[src/rtl/nivel2_temporizador.sv]
// Countdown timer stage for the magnetron control level.
// Holds MM:SS as four BCD digits, loaded by shifting keypad digits in from the
// right, and decrements once per second while the magnetron is on.
//
// state | meaning
// ------+----------------------------------------
// IDLE  | time is 00:00, nothing to count
// ARMED | time nonzero, paused (prescaler phase held)
// RUN   | counting down, one decrement per second
module nivel2_temporizador #(
  parameter int TICKS_PER_SEC = 100,
  parameter int PRESC_W       = 7
) (
  input  logic       clk,
  input  logic       resetn,
  input  logic       clearn,
  input  logic       magnetron_on,
  input  logic       keypad_valid,
  input  logic [3:0] keypad_digit,
  output logic [3:0] min_tens,
  output logic [3:0] min_ones,
  output logic [3:0] sec_tens,
  output logic [3:0] sec_ones,
  output logic       running,
  output logic       timer_done
);

  typedef enum logic [1:0] {
    IDLE  = 2'd0,
    ARMED = 2'd1,
    RUN   = 2'd2
  } state_t;

  localparam logic [PRESC_W-1:0] PRESC_MAX = PRESC_W'(TICKS_PER_SEC - 1);

  state_t             state;
  logic [15:0]        digits;
  logic [PRESC_W-1:0] presc;
  logic               running_q;

  logic [15:0] digits_shifted;
  logic [15:0] digits_dec;
  logic        key_ok;
  logic        tick;

  // BCD countdown with borrow; seconds tens wraps to 5 so MM:SS rolls over
  // correctly, while entered seconds >= 60 simply count down as plain BCD.
  function automatic logic [15:0] bcd_dec(input logic [15:0] d);
    logic [3:0] mt, mo, st, so;
    logic       borrow;
    {mt, mo, st, so} = d;
    borrow = 1'b0;
    if (so == 4'd0) begin
      so = 4'd9;
      borrow = 1'b1;
    end else begin
      so = so - 4'd1;
    end
    if (borrow) begin
      if (st == 4'd0) begin
        st = 4'd5;
      end else begin
        st = st - 4'd1;
        borrow = 1'b0;
      end
    end
    if (borrow) begin
      if (mo == 4'd0) begin
        mo = 4'd9;
      end else begin
        mo = mo - 4'd1;
        borrow = 1'b0;
      end
    end
    if (borrow) begin
      mt = mt - 4'd1;
    end
    return {mt, mo, st, so};
  endfunction

  // Next-value candidates for keypad shift and one-second decrement
  always_comb begin
    key_ok         = keypad_valid && (keypad_digit <= 4'd9) && (state != RUN);
    digits_shifted = {digits[11:0], keypad_digit};
    digits_dec     = bcd_dec(digits);
    tick           = (state == RUN) && magnetron_on && (presc == PRESC_MAX);
  end

  // Control FSM with digit, prescaler and running registers; clear wins over
  // tick, tick wins over keypad (keypad is never accepted while counting)
  always_ff @(posedge clk or negedge resetn) begin
    if (!resetn) begin
      state     <= IDLE;
      digits    <= 16'h0000;
      presc     <= '0;
      running_q <= 1'b0;
    end else if (!clearn) begin
      state     <= IDLE;
      digits    <= 16'h0000;
      presc     <= '0;
      running_q <= 1'b0;
    end else begin
      case (state)
        IDLE: begin
          presc <= '0;
          if (key_ok) begin
            digits <= digits_shifted;
            if (digits_shifted != 16'h0000) begin
              state <= ARMED;
            end
          end
          running_q <= 1'b0;
        end
        ARMED: begin
          // A shift can push the only nonzero digit out (e.g. 10:00 + '0')
          if (key_ok && (digits_shifted == 16'h0000)) begin
            digits    <= digits_shifted;
            presc     <= '0;
            state     <= IDLE;
            running_q <= 1'b0;
          end else begin
            if (key_ok) begin
              digits <= digits_shifted;
            end
            if (magnetron_on) begin
              state     <= RUN;
              running_q <= 1'b1;
            end else begin
              running_q <= 1'b0;
            end
          end
        end
        RUN: begin
          if (!magnetron_on) begin
            state     <= ARMED;
            running_q <= 1'b0;
          end else if (tick) begin
            presc  <= '0;
            digits <= digits_dec;
            if (digits_dec == 16'h0000) begin
              state     <= IDLE;
              running_q <= 1'b0;
            end
          end else begin
            presc <= presc + PRESC_W'(1);
          end
        end
        default: begin
          state     <= IDLE;
          digits    <= 16'h0000;
          presc     <= '0;
          running_q <= 1'b0;
        end
      endcase
    end
  end

  assign min_tens   = digits[15:12];
  assign min_ones   = digits[11:8];
  assign sec_tens   = digits[7:4];
  assign sec_ones   = digits[3:0];
  assign running    = running_q;
  assign timer_done = (digits == 16'h0000);

endmodule
[config.mk]
export PLATFORM = asap7
export DESIGN_NAME = nivel2_temporizador
export DESIGN_NICKNAME = d
export VERILOG_FILES = /design/src/rtl/nivel2_temporizador.sv
export SDC_FILE = /design/constraint.sdc
export NUM_CORES = 1
export LEC_CHECK = 0
export BUFFER_PORTS_ARGS = -buffer_cell BUFx2_ASAP7_75t_R
export CORE_ASPECT_RATIO = 0.6
export CORE_UTILIZATION = 55
export CORNER = BC
export CTS_BUF_LIST = BUFx4_ASAP7_75t_R
export DETAILED_ROUTE_END_ITERATION = 10
export GPL_ROUTABILITY_DRIVEN = 0
export PLACE_DENSITY = 0.86
export REMOVE_ABC_BUFFERS = 1
export SLEW_MARGIN = 20
export SYNTH_ARGS = -nofsm -noshare
export SYNTH_HDL_FRONTEND = slang
export SYNTH_SLANG_ARGS = --single-unit
[constraint.sdc]
# times in ps, capacitances in fF
create_clock -name clk -period 190 [get_ports clk]
set_input_delay 0 -clock clk [delete_from_list [all_inputs] [get_ports clk]]
set_output_delay 0 -clock clk [all_outputs]
set_load 5 [all_outputs]
==> impl_summary.md, run 1 <==
Synth
For this run, the number of Yosys warnings is 1. The share of flip-flops with an asynchronous set or reset is 1.00. The simple-gate share of the synthesized area is 0.255. The sequential-to-total area share from yosys stat is 0.306.

Averaged over all synthesized cells, the footprint is 0.127 µm². The post-synthesis register bit count is 26. The netlist uses 40 different library cells. Ranked by total cell area, the synthesized netlist is headed by DFFASRHQNx1, AO21x1, AO32x1, OA211x2, INVx1.

After technology mapping, the gate count stands at between 200 and 300. Summed over all instances, the cell type with the most area after synthesis is DFFASRHQNx1. In the synthesized netlist the dominant register cell turns out to be DFFASRHQNx1.

Of the total synthesized cell area, the portion taken by full adders, half adders and majority gates is 0. By area, the combinational part of the netlist is dominated by compound AO/OA/AOI/OAI gates. The parity-gate share of the synthesized area counting xor and xnor cells is 0.0154. The synthesized-area fraction occupied by ao, oa, aoi and oai cells is 0.334. The synthesized netlist occupies a cell area of 32.2 µm². The fraction of post-synthesis cell area in the top cell type by area is 0.306.

Finish
Of the cells placed in the final design, the portion with a size suffix greater than 1 is 0.362. Fill cells in the final layout number 310. The core utilization of the finished layout is 0.708. At the end of the flow, the number of nets in the layout was 347. The post-route cell area is ~39 µm². The count of inserted antenna diode cells is 0.

The area growth from synthesis to layout is 22.6%. The commonest non-fill, non-tap cell in the layout is AO21x1. The library cells used most frequently in the layout, excluding fill and tap cells, are AO21x1, BUFx3, INVx1.

Setup path
STA puts the critical path data required time at 220 ps. STA classifies the critical path startpoint as a flop. The category of cells accounting for the largest share of critical-path delay is simple AND/OR/NAND/NOR gates. The kind of end point of the critical path is a flop. The longest individual stage delay on the worst path is 46 ps. The biggest fanout along the worst timing path is 5. The slowest stage of the critical path is the DFFASRHQNx1 cell. In this run the register-to-register setup slack is -2 ps. The path type of the worst setup path is flop to flop.

The cell type with the highest occurrence count on the critical path is AND4x2. The number of buffer and inverter instances along the worst setup path is 1. The critical path goes through AND4x2 -> BUFx3 -> AND4x2 -> XNOR2x2 -> AO21x1 -> AO32x1. The data arrival time of the worst path is 222 ps.

STA
The smallest setup slack after layout is -1.85 ps. The post-layout minimum cycle time is approximately 190 ps. Timing would allow up to 5210 MHz. The final max-slew violation count is 0. The number of hold-slack violations in the final timing report was 0. The setup-violating endpoint count in the final report is 2. Setup repair after global routing could not meet its margin everywhere. In the final timing run, aggregate negative setup slack is -3.33 ps. The worst pin sits at a relative slew slack of 0.723.

The fraction of the cycle the final worst path needs is 1.01. The slew at the pin with the worst max-slew slack is 88.8 ps. The worst-case clock skew is roughly 2.7 ps.

Placement
During placement, the flow inserted port buffers numbering 26. In this run the cell area measured after placement is 37.8 µm². The total half-perimeter wirelength after legalization and detailed placement is 623 µm.

Route
In this run, the number of DRC markers left after iteration 0 of detailed routing was 77. The sum of routed wire length over all layers is 799 µm. The mean routed wirelength per cell is 2.11 µm.

In the routed design, unresolved DRC markers number 0. The residual antenna-violating net count after detailed routing is 0. In the routed layout, each cell is associated on average with a via count of 7.82. The pre-antenna-repair detailed-routing pass consisted of 4 iterations. The via count is ~3,000.

CTS
The CTS clock-pin slew for the worst setup and hold paths is 21 ps. For the worst-skew pair, the clock arrives at the later sink with an insertion delay of 42 ps. The TritonCTS clock tree is built. The number of clock sinks is 26.

Buffers inserted during clock tree synthesis total 3. The clock tree root buffer cell is BUFx4. The H-tree depth is 1. The longest clock path from root to sink contains 2 buffers.

Pwr
The peak ir drop on the vdd network is 6.94 mV. The leakage dissipation is 22.3 nW. Overall power consumption after layout is estimated at 0.000615 W. For this design the ratio of total power to cell area is about 16,000 nW/µm².

GRT
For this run the aggregate overflow at the end of global routing stands at 0. The total global routing track utilization is 0.108. Entering global routing, the biggest net connects 27 pins. The via count of the first global-routing pass is approximately 2,600. The first global-routing pass estimated 1280 µm of wire.

Outcome
The checks that failed: setup timing. The flow ran to the end, but the final reports show violations.

Floorplanning
The floorplan step defined a core boundary enclosing 55.7 µm². The die outline area is ~94 µm². The width of the die is between 10 and 15 µm. The height of the die is around 8 µm. For this configuration, the core starts out at a cell density of 0.578.

After floorplanning, the core was divided into 21 placement rows. Pin placement for this block handled 27 I/O pins.

Hold path
The min-delay analysis places its worst path in the category input port to async pin.

Run
The number of max-cap violations is 0.
## cells by family (layout without fill, tap and decap cells)
group | Yosys count | count (layout)
AOI/OAI and AO/OA | 98 | 98
and+or+nand+nor | 78 | 78
buffers and inverters | 48 | 106
DFF | 26 | 26
xor gates and xnor gates | 3 | 3
other | 1 | 26
## stage by stage
stage	hold slack, ps	instances	worst slack (ps)
finish	1.25	379	-1.85
global route	3.58	379	-4.09
CTS	2.26	377	-0.675
detailed placement	14.6	363	-1.77
global placement	14.1	363	0.0760
floorplan	-16.9	264	-40.0
## sequential cells by signal, indices dropped and copies added, names as in the netlist
register / flops
digits: 16
presc: 7
running: 1
state: 2
## report_power, final
group	total [W]	switching (W)	internal [W]
registers	0.000165	0.0000140	0.000151
clock network	0.000106	0.0000661	0.0000401
logic	0.000343	0.000175	0.000168
## worst reg2reg max path: cells and delay by family, from the launching register on
kind                   cells  stage delay [ps]
AND/OR/NAND/NOR            2               64
flip-flops                 1               46
buffers and inverters      1               17
XOR/XNOR                   1               24
AO/OA/AOI/OAI              2               30
## per-layer routing
layer  GRT usage  routed length (µm)  share of wire  up-vias
M1             -                   -              -     1082
M2         0.288                 293           0.37     1542
M3         0.198                 349           0.44      315
M4        0.0326                 142           0.18       26
M5       0.00999                  14          0.018        0
M6             0                   0              0        0
M7             0                   0              0        -
## cell type report
class	instances	area [µm²]	area share
multi-input cells	179	19.7	0.499
flip-flops and latches	26	9.86	0.250
repair buffers	69	5.76	0.146
inverters	33	1.44	0.0366
well taps	42	1.22	0.0310
tie cells	26	1.14	0.0288
clock buffers	3	0.306	0.00776
clock inverters	1	0.0583	0.00148
## cell usage after synthesis, types with 2 or more instances
cell type,number
AOI211x1,2
OR4x1,7
AO22x1,2
AND4x1,7
AND2x2,7
AO21x1,41
OR5x1,4
NOR2x1,7
NOR3x1,2
DFFASRHQNx1,26
OA211x2,14
BUFx4f,2
OR3x1,5
BUFx6f,3
INVx1,33
AND3x1,15
AND5x1,2
NAND2x1,11
AO32x1,14
XNOR2x2,2
AND5x2,2
OR2x2,4
OAI21x1,6
BUFx2,9
AOI21x1,4
OA21x2,9
## path summary, 6_finish.rpt
path                                        from                      to  cells past startpoint
min reg2reg                  running$_DFFE_PN0P_     running$_DFFE_PN0P_                      2
max                        digits[2]$_DFFE_PN0P_  digits[12]$_DFFE_PN0P_                      6
max reg2reg                digits[2]$_DFFE_PN0P_  digits[12]$_DFFE_PN0P_                      6
min in group clk                          clearn    state[0]$_DFFE_PN0P_                      4
min                                       resetn    presc[2]$_DFFE_PN0P_                      4
max in group asynchronous                 resetn   digits[8]$_DFFE_PN0P_                      4
## repair_timing
action	in CTS	in global routing
setup endpoints to repair	6	9
hold endpoints to repair	35	0
hold buffers	6	0
pin swaps	2	3
setup buffers	4	2
resized for setup	5	1
No activity file was read; power rests on OpenSTA's default activity.
==> inputs of run 2 (changes only) <==
--- a/config.mk
+++ b/config.mk
@@ -12,7 +12,7 @@
 export CTS_BUF_LIST = BUFx4_ASAP7_75t_R
 export DETAILED_ROUTE_END_ITERATION = 10
 export GPL_ROUTABILITY_DRIVEN = 0
-export PLACE_DENSITY = 0.86
+export PLACE_DENSITY_LB_ADDON = 0.12
 export REMOVE_ABC_BUFFERS = 1
 export SLEW_MARGIN = 20
 export SYNTH_ARGS = -nofsm -noshare
==> impl_summary.md, run 2 (synthesis gave the netlist of run 1 again) <==
Setup path
The critical path is of the flop to flop type. The biggest fanout along the worst timing path is 4 (-1). The critical path ends at state[1]$_DFFE_PN0P_. The data arrival time of the worst path came to 224 ps (+2 ps).

On the critical path, the stage with the largest delay is an instance of DFFASRHQNx1. The critical path starts at digits[3]$_DFFE_PN0P_. The number of buffer and inverter instances along the worst setup path is 2 (+1). The endpoint of the lowest-slack register-to-register path is state[1]$_DFFE_PN0P_. The signal on the critical path passes through AND4x2 -> BUFx3 -> BUFx6f -> NAND3x2 -> OA221x2 -> OA211x2 -> OAI21x1. The kind of cell with the highest combined delay along the critical path is compound AO/OA/AOI/OAI gates.

The flop-to-flop setup slack is -5 ps (-3 ps). The worst-case reg-to-reg path depth came to 7 (+1). In this run the critical register-to-register path is launched from digits[3]$_DFFE_PN0P_. The data required time of the worst path is 219 ps (about the same). The logic depth of the worst path, buffers included is 7 (+1).

The longest individual stage delay on the worst path is 47 ps (about the same). The worst setup path is captured at a flop. The worst setup path is launched from a flop.

CTS
The number of clock sinks came to 26 (unchanged). The insertion delay of the later-clocked pin in the worst-skew pair is 43 ps (about the same). The tree is rooted in a BUFx4.

The H-tree depth was 1 (unchanged). The maximum number of buffers from clock root to sink was 2 (unchanged). The total CTS buffers was 3 (unchanged). The CTS clock-pin slew for the worst setup and hold paths came to 23 ps (+2 ps). TritonCTS built the clock tree.

Finish
The count of inserted antenna diode cells is 0 (unchanged). The post-route cell area is 40.0 µm² (+1.5%). The flip-flop count of the largest register after layout is 16 (unchanged).

Leaving out fill and tap cells, the most frequent cells in the layout are AO21x1, BUFx3, INVx1. The library cell used most frequently in the layout, excluding fill and tap cells, is AO21x1. The core utilization of the finished layout came to 0.718 (+0.0105).

The area growth from synthesis to layout is 24.4%. The register name with the most flops is digits. The layout cell share with drive strength beyond 1 is 0.374 (+0.0115).

The non-filler instance count after layout is 382 (+0.79%). The largest registers in the layout are digits (16), presc (7), state (2). The net count reported at finish is 350 (+0.86%).

Route
The M4 routed wirelength is 169 µm (+19%). The mean routed wirelength per cell is 2.24 µm (+6.3%). The detailed-route DRC error count is 0 (unchanged). The via count came to 3,008 (+1.5%). The number of vias per cell after detailed routing was 7.87 (+0.65%). The number of violations reported at the end of detailed-routing iteration 0 is 83 (+7.8%). The sum of routed wire segments on M2 is 314 µm (+7.2%). The residual antenna-violating net count after detailed routing came to 0 (unchanged). The M3 wire length was 349 µm (unchanged).

The sum of routed wire length over all layers is 856 µm (+7.1%). The number of detailed-routing iterations run before antenna repair is 4 (unchanged).

Run
The number of max-cap violations is 0 (unchanged).

Placement
The number of buffer cells added on primary ports was 26 (unchanged). The placed standard-cell area came to 38.1 µm² (+0.77%). The total half-perimeter wirelength after legalization and detailed placement came to 645 µm (+3.5%). The placed instance count is 365 (+0.55%).

STA
The highest achievable clock rate is 5120 MHz (-1.8%). The worst-case clock skew is 3.84 ps (+1.12 ps). The fraction of the cycle the final worst path needs came to 1.03 (+0.0181). The setup-violating endpoint count in the final report is 7 (+5). The smallest setup slack after layout is -5.28 ps (-3.43 ps). Setup repair after global routing could not meet its margin everywhere.

The final max-slew violation count is 0 (unchanged). The post-route worst hold slack is -0.00924 ps (-1.25 ps). The slew at the pin with the worst max-slew slack is 87.8 ps (-1.01 ps). The post-layout minimum cycle time is 195 ps (+3.43 ps). The number of hold-slack violations in the final timing report is 1 (+1). The worst slew margin relative to its limit is 0.726 (+0.00315).

Pwr
The leakage dissipation is 22.9 nW (+3.0%). The peak ir drop on the vdd network is 7.13 mV (+2.6%). The power density normalized to cell area is 15,700 nW/µm² (+0.98%).

Floorplanning
The placeable core area is 55.7 µm² (unchanged). The width of the die was 11.9 µm (unchanged). The number of placement rows is 21 (unchanged).

The height of the die was 7.93 µm (unchanged). The number of ports placed on the die boundary was 27 (unchanged). The die outline area is 94.1 µm² (unchanged). The initial cell density of the core is 0.578 (unchanged).

GRT
The remaining global-route overflow is 0 (unchanged). The via count of the first global-routing pass is 2,636 (+1.0%). The first-pass GRT wire length was 1350 µm (+5.1%). The largest net degree at the start of global routing was 27 (unchanged). The total global routing track utilization was 0.116 (+0.00800).

Outcome
The run finished, with violations left. The final reports fail on hold timing, setup timing.

Hold path
The path type of the worst min-delay path is input port to async pin.
run 2: through the flow:
stage / TNS, ps / hold WS [ps] / setup slack (ps) / total power, W
6_report: -19.4 / -0.00924 / -5.28 / 0.000630
5_1_grt: -35.6 / 1.36 / -7.51 / 0.000646
4_1_cts: -9.43 / 1.60 / -3.10 / 0.000617
3_5_place_dp: 0 / 14.8 / 1.59 / 0.000495
3_3_place_gp: 0 / 14.8 / 1.61 / 0.000493
2_1_floorplan: -492 / -16.9 / -40.0 / 0.000403
run 2: power by group:
group          leakage [nW]  switching, W  internal [W]  total (W)
sequential             2.70     0.0000147      0.000151   0.000166
combinational          20.0      0.000181      0.000175   0.000356
clock                 0.261     0.0000679     0.0000402   0.000108
total                  22.9      0.000263      0.000366   0.000630
run 2: routing by layer:
metal / track usage / part of all wire / vias to the layer above
M1: - / - / 1088
M2: 0.309 / 0.37 / 1562
M3: 0.199 / 0.41 / 304
M4: 0.0447 / 0.20 / 46
M5: 0.0181 / 0.025 / 8
M6: 0 / 0.0023 / 0
M7: 0 / 0 / -
run 2: timing repair:
action | 4_1_cts | 5_1_grt
setup endpoints to repair | 8 | 13
setup buffers | 8 | 1
pin swaps | 10 | 7
hold endpoints to repair | 36 | 0
hold buffers | 6 | 0
resized for setup | 4 | 5
run 2: worst min path at each step:
stage / cells past startpoint / startpoint / endpoint
final: 4 / resetn / state[0]$_DFFE_PN0P_
after global routing: 4 / resetn / state[0]$_DFFE_PN0P_
after CTS: 4 / resetn / presc[2]$_DFFE_PN0P_
after detailed placement: 1 / resetn / presc[2]$_DFFE_PN0P_
after global placement: 1 / resetn / presc[2]$_DFFE_PN0P_
after floorplan: 0 / resetn / digits[0]$_DFFE_PN0P_
run 2: area by class of cell:
cell class                      instances  area, µm²
Tie cell                               26       1.14
Clock inverter                          1     0.0583
Fill cell                             317       15.7
Clock buffer                            3      0.306
Inverter                               33       1.44
Tap cell                               42       1.22
Multi-Input combinational cell        179       19.9
Timing Repair Buffer                   72       6.08
Sequential cell                        26       9.86
run 2: worst register-to-register path: stages (launching register included):
cell and delay (ps):
DFFASRHQNx1 47, AND4x2 32, BUFx3 16, BUFx6f 12
NAND3x2 8, OA221x2 27, OA211x2 29, OAI21x1 10
